$ cat src/rtl/esc_pkg.sv
// Shared types and default constants for the ESC pulse-width capture block.
package esc_pkg;

    typedef enum logic {
        WAIT_RISE = 1'b0,
        MEASURE   = 1'b1
    } esc_state_t;

    localparam int DEF_NUM_CH  = 4;
    localparam int DEF_CNT_W   = 15;
    localparam int DEF_OFFSET  = 0;
    localparam int DEF_TMO_CYC = 32'h0001_0000;

endpackage

$ cat src/rtl/esc_chan.sv
// One ESC channel: input synchronizer, pulse-width FSM, saturating counter,
// sticky overflow flag and stale-input watchdog.
//
//   state     | meaning
//   ----------+--------------------------------------------------------
//   WAIT_RISE | idle, waiting for a synchronized rising edge
//   MEASURE   | pulse high, counting cycles until the falling edge
module esc_chan
    import esc_pkg::*;
#(
    parameter int               CNT_W   = DEF_CNT_W,
    parameter logic [CNT_W-1:0] OFFSET  = CNT_W'(DEF_OFFSET),
    parameter int               TMO_CYC = DEF_TMO_CYC
) (
    input  logic             clk,
    input  logic             rst,
    input  logic             esc_in,
    input  logic             clr_err,
    output logic [CNT_W-1:0] pw,
    output logic             pw_vld,
    output logic             stale,
    output logic             ovf
);

    localparam int               WD_W    = $clog2(TMO_CYC) + 1;
    localparam logic [WD_W-1:0]  WD_MAX  = WD_W'(TMO_CYC);
    localparam logic [CNT_W-1:0] CNT_MAX = '1;

    logic             s1, s2, s3;
    logic [1:0]       prime;
    logic             armed;
    logic             rise, fall;
    esc_state_t       state;
    logic [CNT_W-1:0] cnt;
    logic [WD_W-1:0]  wd;

    // A rise only counts once s2 has been seen low with real data behind it,
    // so a pulse already high when reset releases is never captured.
    assign rise  = armed & s2 & ~s3;
    assign fall  = ~s2 & s3;
    assign stale = (wd == WD_MAX);

    always_ff @(posedge clk or posedge rst) begin
        if (rst) begin
            s1    <= 1'b0;
            s2    <= 1'b0;
            s3    <= 1'b0;
            prime <= '0;
            armed <= 1'b0;
        end else begin
            s1    <= esc_in;
            s2    <= s1;
            s3    <= s2;
            prime <= {prime[0], 1'b1};
            armed <= armed | (prime[1] & ~s2);
        end
    end

    always_ff @(posedge clk or posedge rst) begin
        if (rst) begin
            state  <= WAIT_RISE;
            cnt    <= '0;
            pw     <= '0;
            pw_vld <= 1'b0;
            ovf    <= 1'b0;
        end else begin
            pw_vld <= 1'b0;
            if (clr_err)
                ovf <= 1'b0;
            case (state)
                WAIT_RISE: begin
                    if (rise) begin
                        cnt   <= CNT_W'(1);
                        state <= MEASURE;
                    end
                end
                MEASURE: begin
                    if (fall) begin
                        pw     <= (cnt > OFFSET) ? (cnt - OFFSET) : '0;
                        pw_vld <= 1'b1;
                        state  <= WAIT_RISE;
                    end else if (s2 && (cnt != CNT_MAX)) begin
                        cnt <= cnt + 1'b1;
                        // placed after the clear so a same-cycle saturation wins
                        if (cnt == CNT_MAX - 1'b1)
                            ovf <= 1'b1;
                    end
                end
                default: state <= WAIT_RISE;
            endcase
        end
    end

    always_ff @(posedge clk or posedge rst) begin
        if (rst)
            wd <= '0;
        else if (rise)
            wd <= '0;
        else if (wd != WD_MAX)
            wd <= wd + 1'b1;
    end

endmodule

$ cat src/rtl/esc_capture.sv
// Multi-channel ESC pulse capture: per-channel measurement plus frame
// tracking and total-throttle sum across all channels.
module esc_capture
    import esc_pkg::*;
#(
    parameter int               NUM_CH  = DEF_NUM_CH,
    parameter int               CNT_W   = DEF_CNT_W,
    parameter logic [CNT_W-1:0] OFFSET  = CNT_W'(DEF_OFFSET),
    parameter int               TMO_CYC = DEF_TMO_CYC
) (
    input  logic                             clk,
    input  logic                             rst,
    input  logic [NUM_CH-1:0]                esc_in,
    input  logic                             clr_err,
    output logic [NUM_CH*CNT_W-1:0]          pw,
    output logic [NUM_CH-1:0]                pw_vld,
    output logic                             frame_done,
    output logic [CNT_W+$clog2(NUM_CH)-1:0]  thrst,
    output logic [NUM_CH-1:0]                stale,
    output logic [NUM_CH-1:0]                ovf
);

    localparam int TW = CNT_W + $clog2(NUM_CH);

    logic [NUM_CH-1:0] seen;
    logic              all_seen;
    logic [TW-1:0]     sum;

    for (genvar i = 0; i < NUM_CH; i++) begin : g_chan
        esc_chan #(
            .CNT_W   (CNT_W),
            .OFFSET  (OFFSET),
            .TMO_CYC (TMO_CYC)
        ) u_chan (
            .clk     (clk),
            .rst     (rst),
            .esc_in  (esc_in[i]),
            .clr_err (clr_err),
            .pw      (pw[i*CNT_W +: CNT_W]),
            .pw_vld  (pw_vld[i]),
            .stale   (stale[i]),
            .ovf     (ovf[i])
        );
    end

    assign all_seen = &(seen | pw_vld);

    always_comb begin
        sum = '0;
        for (int i = 0; i < NUM_CH; i++)
            sum = sum + TW'(pw[i*CNT_W +: CNT_W]);
    end

    // pw already holds the frame's final captures when all_seen is true,
    // so thrst and frame_done land together on the following edge.
    always_ff @(posedge clk or posedge rst) begin
        if (rst) begin
            seen       <= '0;
            frame_done <= 1'b0;
            thrst      <= '0;
        end else begin
            frame_done <= all_seen;
            if (all_seen) begin
                seen  <= '0;
                thrst <= sum;
            end else begin
                seen <= seen | pw_vld;
            end
        end
    end

endmodule

$ cat config.mk
export PLATFORM = asap7
export DESIGN_NAME = esc_capture
export DESIGN_NICKNAME = d
export VERILOG_FILES = /design/src/rtl/esc_pkg.sv /design/src/rtl/esc_chan.sv /design/src/rtl/esc_capture.sv
export SDC_FILE = /design/constraint.sdc
export NUM_CORES = 1
export LEC_CHECK = 0
export BUFFER_PORTS_ARGS = -buffer_cell BUFx2_ASAP7_75t_R
export CAP_MARGIN = 30
export CELL_PAD_IN_SITES_DETAIL_PLACEMENT = 1
export CELL_PAD_IN_SITES_GLOBAL_PLACEMENT = 1
export CORE_AREA = 0.8 0.8 30.6 30.8
export CORNER = TC
export CTS_BUF_LIST = BUFx4_ASAP7_75t_R
export DETAILED_ROUTE_END_ITERATION = 16
export DIE_AREA = 0 0 31.4 31.6
export GPL_ROUTABILITY_DRIVEN = 0
export PLACE_DENSITY = 0.44
export SETUP_SLACK_MARGIN = 15.0
export SYNTH_ARGS = -nofsm -noshare
export SYNTH_HDL_FRONTEND = slang
export SYNTH_HIERARCHICAL = 1
export SYNTH_MINIMUM_KEEP_SIZE = 0
export SYNTH_SLANG_ARGS = --single-unit
$ cat constraint.sdc
# times in ps, capacitances in fF
create_clock -name clk -period 440 [get_ports clk]
set_clock_uncertainty 10 [all_clocks]
set_input_delay 66 -clock clk [delete_from_list [all_inputs] [get_ports clk]]
set_output_delay 66 -clock clk [all_outputs]
set_load 2 [all_outputs]
Yosys cells after proc, flatten, opt, wreduce, memory -nomap -nowiden
Index checks and enable logic that the tools add are counted.
{"block": "word_totals", "memories": 0, "ramBits": 0, "latch_bits": 0, "ff_bits": 246, "word_cells": 209, "out_inout_bits": 90, "romBits": 0}
{"block": "classes", "multipliers": 0, "div": 0, "n_eq_ne": 28, "n_mux": 69, "order_cmp": 4, "shift": 0, "add_sub_neg": 11, "reduce_logical": 17, "bitwise": 33}
{"operator": "$mux W15", "n": 16}
{"operator": "$mux W17", "n": 8}
{"operator": "$pmux W15 S2", "n": 4}
{"operator": "$add A17 B1 Y17 const B", "n": 4}
{"operator": "$eq A17 B17 Y1 const B", "n": 4}
{"operator": "$ne A17 B17 Y1 const B", "n": 4}
{"operator": "$add A15 B1 Y15 const B", "n": 4}
{"operator": "$eq A15 B15 Y1 const B", "n": 4}
{"operator": "$gt A15 B1 Y1 const B", "n": 4}
{"operator": "$ne A15 B15 Y1 const B", "n": 4}
{"operator": "$mux W1", "n": 36}
{"operator": "$add A16 B15 Y17", "n": 1}
{"operator": "$add A17 B15 Y17", "n": 1}
{"operator": "$add A15 B15 Y16", "n": 1}
{"operator": "$and A1 B1 Y1", "n": 16}
{"operator": "$ne A2 B2 Y1 const B", "n": 8}
{"operator": "$not A1 Y1", "n": 12}
{"operator": "$reduce_and A3 Y1", "n": 4}
{"operator": "$ne A2 B1 Y1 const B", "n": 4}
{"operator": "$pmux W1 S2", "n": 4}
{"operator": "$reduce_and A2 Y1", "n": 4}
{"operator": "$reduce_bool A2 Y1", "n": 4}
{"operator": "$logic_and A1 B1 Y1", "n": 4}
{"operator": "$mux W4", "n": 1}
{"operator": "3 further kinds", "n": 6}

Longest topological paths before layout
Gate-level depths: netlist of the first run.
{"block": "depth", "word_depth": 5, "depth_mapped": 11, "ltp_nobuf": 11}

Modules after synthesis
The synthesis of the first run kept the hierarchy.
{"mod": "esc_chan", "area_per_inst_um2": 41.815, "instances": 4, "cells_per_inst": 273}
{"mod": "esc_capture", "area_per_inst_um2": 35.079, "instances": 1, "cells_per_inst": 268}

Worst setup path before layout of the first run
OpenSTA, ideal clock, no wires.
{"block": "synth_path", "path_kind": "reg-to-reg", "start": "reg g_chan[1].u_chan.pw[1]", "end": "reg thrst[13]", "setup_slack_ps": -28.8, "stages_incl_launch_ff": 12, "n_path_buf": 0, "synth_period_minus_slack_ps": 468.8, "setup_time_ps": 8.5, "arrival_ps": 450.3, "path_cell_list": "DFFASRHQNx1 -> INVx1 -> FAx1 -> FAx1 -> NAND3x1 -> FAx1 -> INVx1 -> MAJx2 -> OA21x2 -> OA211x2 -> AO221x1 -> OA211x2"}
{"block": "synth_via", "elab_chain_cells": 3}
{"item": "start: declaration", "line": "esc_chan.sv:19", "source": "output logic [CNT_W-1:0] pw,"}
{"item": "start signal: assignment", "line": "esc_chan.sv:79", "source": "pw <= (cnt > OFFSET) ? (cnt - OFFSET) : '0;"}
{"item": "$add A15 B15 Y16", "line": "esc_capture.sv:51", "source": "sum = sum + TW'(pw[i*CNT_W +: CNT_W]);"}
{"item": "$add A16 B15 Y17", "line": "esc_capture.sv:51"}
{"item": "$add A17 B15 Y17", "line": "esc_capture.sv:51"}
{"item": "end signal: assignment", "line": "esc_capture.sv:65", "source": "thrst <= sum;"}
{"item": "end: declaration", "line": "esc_capture.sv:18", "source": "output logic [CNT_W+$clog2(NUM_CH)-1:0] thrst,"}
Every way passes these cells.
A chain may end at the register's enable or synchronous reset.

Final worst setup path of the first run
{"block": "layout_path", "start": "reg g_chan[0].u_chan.pw[1]", "end": "reg thrst[13]"}
{"block": "layout_via", "elab_chain_cells": 3}
{"item": "start: declaration", "line": "esc_chan.sv:19"}
{"item": "start signal: assignment", "line": "esc_chan.sv:79"}
{"item": "$add A15 B15 Y16", "line": "esc_capture.sv:51"}
{"item": "$add A16 B15 Y17", "line": "esc_capture.sv:51"}
{"item": "$add A17 B15 Y17", "line": "esc_capture.sv:51"}
Every way passes these cells.

==> impl_metrics.ini, run 1 <==
[run_status]
run_status = finished clean

[pwr]
design_power_total_w = 0.00332
vdd_ir_drop_max_uv = 5160
standby_leakage_power_nw = 167
powerDensity_nw_per_um2 = 13600

[synth]
leading_cell_type_by_number_of_instances_after_synthesis = DFFASRHQNx1
syn_area_um2 = 202
synth_area_per_cell_um2 = 0.149
dominantRegCellSynth = DFFASRHQNx1
synth_top_area_frac = 0.461
list_of_most_frequent_post_synthesis_cells = DFFASRHQNx1 (246), INVx1 (217), NAND2x1 (102)
post_synthesis_register_bit_count = 246
synthesis.instances = 1360
synth_top_cell_by_area = DFFASRHQNx1
synth_async_sr_flop_share = 1.00
yosysSeqAreaShare = 0.461
synth_top_cells_by_area = DFFASRHQNx1 (46%), INVx1 (4.7%), NAND2x1 (4.4%)
yosys_warnings = 36
synth.distinct_cells = 42

[clocking]
htreeDepth = 2
cts_num_sinks = 246
tritoncts.num_buffers = 50
clkTransAtPathRegs_ps = 17
tritoncts = built
ctsRootBufferMaster = BUFx4
max-clock-path-buffers = 3
clk-insertion-delay-late_ps = 103

[placement]
detailedPlacementHpwl_mm = 3.83
placement.setup.worst_slack_ps = -29.0
placement.io_buffers = 96

[route]
totalWireLength_mm = 5.17
drt_first_pass_iters = 3
initialDrtViolationCount = 234
routed_via_density = 6.49
final_antenna_net_count = 0
vias_after_detailed_routing = 14000
drc = 0
routedWlPerCell_um = 2.40

[worst_setup_path]
critPathArrivalTime_ps = 520
crit_slowest_cell = DFFASRHQNx1
worst-setup-path-type = flip-flop to flip-flop
timing.critical_path.slowest_cell_delay_ps = 60
worstSetupEndpointType = flip-flop
path_max_fanout = 3
crit_path_cell_trace = INVx2 -> FAx1 -> BUFx3 -> FAx1 -> BUFx3 -> NAND3x2 -> FAx1 -> INVx1 -> MAJx2 -> OA21x2 -> OA211x2 -> AO221x1 -> OA211x2
startpoint_types = flip-flop
crit_path_frequent_cell = FAx1
timing.critical_path.required_ps = 523
reg2regPathDepth = 13

[floorplan]
vertical_die_dimension_um = 31.6
die_area_um2 = 992
num_rows = 111
design.portCount = 97
initial_core_util = 0.227
fp.coreArea_um2 = 892
fp.dieW_um = 31.4

[final_layout]
drive_above_1_share = 0.372
fin_util = 0.274
area_growth_pct = 20.9
diodes = 0
final_nets = 1883

[sta]
achievable-frequency_mhz = 2290
worst_margin_slew_ps = 206
grt_setup_unrepaired = yes
timing.hold.ws_ps = 14.7
setup_viol = 0
timing.final.crit_period_ps = 437
timing.slew.headroom = 0.357
slew_violations = 0
setup_ws_post_layout_ps = 3.08
final_hold_violating_endpoints = 0
period_share = 0.993

[global_routing]
grt.total_usage = 0.0627
grt-ovfl-total = 0
via_count_of_the_first_global_routing_pass = 13400
grt_first_pass_wirelength_mm = 7.77
grt_max_degree = 57

[job]
drv_cap = 0

[worst_hold_path]
hold_path.class = input port to async pin
-- logic make-up after synthesis --
logic type | synth area share
compound gates | 0.164
buf+inv | 0.0736
simple gates | 0.227
other cells | 0.00108
fa+ha+maj | 0.0374
xor+xnor | 0.0365
flops | 0.461
-- report_power, final --
part	total [W]	internal [W]	switching [W]	leakage [nW]
Sequential	0.000763	0.000661	0.000102	39.9
Combinational	0.00200	0.00106	0.000940	118
Clock	0.000557	0.000294	0.000263	9.16
-- worst paths after layout --
kind / end / slack, ps / from
setup / recovery: thrst[13] / 3 / g_chan[0].u_chan/pw[1]
hold / removal: g_chan[2].u_chan/pw[1] / 15 / rst
setup reg to reg: thrst[13] / 3 / g_chan[0].u_chan/pw[1]
hold reg to reg: g_chan[2].u_chan/prime[1] / 34 / g_chan[2].u_chan/prime[0]
max in group asynchronous: g_chan[1].u_chan/wd[13] / 283 / rst
min in group clk: g_chan[0].u_chan/s1 / 21 / esc_in[0]
-- metrics by stage --
step           TNS [ps]  std cells  area (um2)
3_5_place_dp       -166       2003         230
5_1_grt           -54.9       2155         245
2_1_floorplan     -83.5       1605         213
3_3_place_gp       -124       2003         230
4_1_cts           -6.25       2139         243
6_report              0       2155         245
-- layer usage --
metal | global-route usage | wire [um] | part of all wire
M2 | 0.144 | 2230 | 0.43
M3 | 0.128 | 2520 | 0.49
M4 | 0.0171 | 252 | 0.049
M5 | 0.0158 | 168 | 0.032
M6 | 0 | 0 | 0
M7 | 0 | 0 | 0
-- critical path: cells and delay by family, from the launching register on --
family / cells / cell delay, ps
DFF: 1 / 60
and+or+nand+nor: 1 / 11
adders and majority gates: 4 / 131
AOI/OAI and AO/OA: 4 / 130
buffers and inverters: 4 / 84
-- state kept, by name, indices dropped and copies added (netlist names) --
name                  flops
g_chan.u_chan/wd         68
g_chan.u_chan/cnt        60
g_chan.u_chan/pw         60
thrst                    17
g_chan.u_chan/prime       8
g_chan.u_chan/armed       4
g_chan.u_chan/ovf         4
g_chan.u_chan/pw_vld      4
g_chan.u_chan/s1          4
g_chan.u_chan/s2          4
g_chan.u_chan/s3          4
g_chan.u_chan/state       4
seen                      4
frame_done                1
-- placed cells by master (no fill, tap or decap), drive strengths merged, types with 24 or more instances in the layout --
cell       instances
AND2              60
AND3              63
AND4              30
AND5              26
AO21              41
BUF              317
DFFASRHQN        246
FA                30
INV              229
NAND2            103
NOR2              47
OA21              81
OA211             29
OAI21             37
OR2               42
OR3               51
OR4               28
OR5               24
TIEHI            250
XOR2              36
-- area by class of cell --
type,count,area [um2]
Fill cell,4722,647
Multi-Input combinational cell,835,94.3
Sequential cell,246,93.3
Timing Repair Buffer,245,20.0
Tie cell,250,10.9
Inverter,218,10.0
Tap cell,278,8.11
Clock buffer,72,7.35
Clock inverter,11,0.642
-- what timing repair did --
item	CTS	global route
endpoints found under the setup margin	14	16
pin swaps	41	13
hold buffers	19	1
cloned	0	0
endpoints found under the hold margin	27	1
resized for setup	21	1
setup buffers	34	15
(Power assumes the default switching activity.)
==> inputs of run 2 (changes only) <==
- CTS_CLUSTER_SIZE: default -> 12
- REMOVE_ABC_BUFFERS: default -> 1
==> run 2 against run 1 <==
  * The run now ends with negative setup slack unresolved
  * Critical path depth is 1 lower
  * Via count up 0.40%
  * Non-clock buffer count is 24 lower
  * Fmax fell by 2.9%
  * Clock power about the same
  * Power shrank 3.6%
  * Clock-buffer cell count down 2
  * Combinational power fell by 6%
  * Die area stayed put
  * Largest cell class unchanged
  * Highest routed layer unchanged
==> impl_metrics.ini, run 2 (synthesized netlist as in run 1, its figures left out) <==
[global_routing]
grt.busiest_layer = M2
grt.total_usage = 0.0614
m4_use_gr = 0.0141
groute.layer.m3.usage = 0.128
grt_max_degree = 57
via_count_of_the_first_global_routing_pass = 13200
grt-ovfl-total = 0
grt_first_pass_wirelength_mm = 7.66
use_m2 = 0.142

[clocking]
tritoncts.num_buffers = 51
tritoncts = built
ctsRootBufferMaster = BUFx4
max-clock-path-buffers = 3
clk-insertion-delay-late_ps = 103
cts_num_sinks = 246
htreeDepth = 2
clkTransAtPathRegs_ps = 18

[final_layout]
fin_area_um2 = 242
max_flop_register = g_chan.u_chan/wd
mostFrequentLayoutCells = TIEHIx1 (250), DFFASRHQNx1 (246), INVx1 (200), BUFx2 (115), BUFx3 (104)
diodes = 0
area_growth_pct = 19.6
fin_util = 0.271
layout_top_registers = g_chan.u_chan/wd x68, g_chan.u_chan/cnt x60, g_chan.u_chan/pw x60
number_of_flip_flops_in_the_largest_register = 68
layout.cells.most_common = TIEHIx1
drive_above_1_share = 0.356
final_nets = 1860
num-fill-cells = 4760

[route]
routedWlPerCell_um = 2.40
drt_first_pass_iters = 4
initialDrtViolationCount = 236
routed_via_density = 6.59
final_antenna_net_count = 0
totalWireLength_mm = 5.11
vias_after_detailed_routing = 14100
drc = 0
detailroute.wirelength.m3_mm = 2.55
routedLengthm2_mm = 2.18
m4WireLength_um = 223

[sta]
final_hold_violating_endpoints = 0
achievable-frequency_mhz = 2220
setup_ws_post_layout_ps = -9.81
timing.slew.headroom = 0.295
period_share = 1.02
timing.final.crit_period_ps = 450
worst_margin_slew_ps = 225
grt_setup_unrepaired = yes
slew_violations = 0
setup_tns_ps = -20.9
setup_viol = 4

[worst_setup_path]
crit_path_frequent_cell = FAx1
timing.critical_path.slowest_cell_delay_ps = 61
critical-path-top-delay-family = adder cells
timing.critical_path.required_ps = 522
worstSetupEndpointType = flip-flop
crit_path_cell_trace = INVx2 -> FAx1 -> INVx1 -> FAx1 -> BUFx3 -> FAx1 -> INVx1 -> MAJx2 -> OA21x2 -> OA211x2 -> AO221x1 -> OA211x2
path_max_fanout = 3
critPathArrivalTime_ps = 532
worst-setup-path-type = flip-flop to flip-flop
worstPathBufferInverterCount = 4
startpoint_types = flip-flop
crit_slowest_cell = DFFASRHQNx1
r2r_slack_ps = -10

[floorplan]
num_rows = 111
initial_core_util = 0.227
die_area_um2 = 992
fp.dieW_um = 31.4
design.portCount = 97
vertical_die_dimension_um = 31.6
fp.coreArea_um2 = 892

[run_status]
run_status = complete, but fails checks
failing_checks = negative setup slack

[pwr]
standby_leakage_power_nw = 163
vdd_ir_drop_max_uv = 5720
design_power_total_w = 0.00320
powerDensity_nw_per_um2 = 13200

[placement]
placement.io_buffers = 96
detailedPlacementHpwl_mm = 3.74
place_area_um2 = 230

[job]
drv_cap = 0

[worst_hold_path]
hold_path.class = input port to flip-flop
[run 2: cell count changes in the layout (fill, tap and decap cells not counted)]
cell	previous run	this run
OR2x4	0	1
OR2x6	1	0
INVx2	43	31
NAND2x1	101	102
INVx1	186	200
INVx3	0	1
AND3x4	1	0
BUFx2	116	115
AND3x1	62	63
BUFx4	72	70
BUFx6f	5	2
BUFx3	124	104
NAND2x2	2	1
[run 2: area by class of cell]
type / count / area [um2] / share of cell area
tie cells: 250 / 10.9 / 0.0452
well taps: 278 / 8.11 / 0.0335
inverters: 218 / 9.80 / 0.0405
repair buffers: 221 / 17.8 / 0.0735
clock buffers: 70 / 7.14 / 0.0295
multi-input cells: 835 / 94.1 / 0.389
flip-flops and latches: 246 / 93.3 / 0.385
clock inverters: 14 / 0.831 / 0.00343
[run 2: worst paths after layout]
path / endpoint / from / depth (start not counted)
max: thrst[13] / g_chan[1].u_chan/pw[2] / 12
min: g_chan[2].u_chan/ovf / clr_err / 4
max reg2reg: thrst[13] / g_chan[1].u_chan/pw[2] / 12
min reg2reg: g_chan[3].u_chan/prime[1] / g_chan[3].u_chan/prime[0] / 1
max in group asynchronous: g_chan[0].u_chan/wd[12] / rst / 4
min in group asynchronous: g_chan[2].u_chan/pw[1] / rst / 3
[run 2: what timing repair did]
action,in CTS,in global routing
setup buffers,17,12
hold endpoints to repair,11,0
setup endpoints to repair,13,16
gates resized for setup,14,0
hold buffers,19,0
pin swaps,32,13
[run 2: routing by layer]
metal | vias up | part of all wire
M5 | 0 | 0.031
M7 | - | 0
M3 | 370 | 0.50
M2 | 8325 | 0.43
M6 | 0 | 0
M1 | 5212 | -
M4 | 144 | 0.044
[run 2: power by group]
group,leakage (nW),switching (W),internal (W)
Sequential,39.9,0.000105,0.000661
Clock,9.10,0.000266,0.000288
Combinational,114,0.000907,0.000974
[run 2: worst min-delay path, stage by stage]
cell     delay [ps]
BUFx2            13
BUFx2            16
BUFx2            30
OAI21x1          14
[run 2: stage by stage]
| step | setup WS, ps | std cells | hold WS, ps |
|---|---|---|---|
| floorplan | -28.8 | 1549 | 36.6 |
| global placement | -24.1 | 2000 | 36.8 |
| detailed placement | -32.7 | 2000 | 37.1 |
| CTS | -11.2 | 2120 | 5.47 |
| global route | -28.8 | 2132 | 0.858 |
| finish | -9.81 | 2132 | 12.7 |
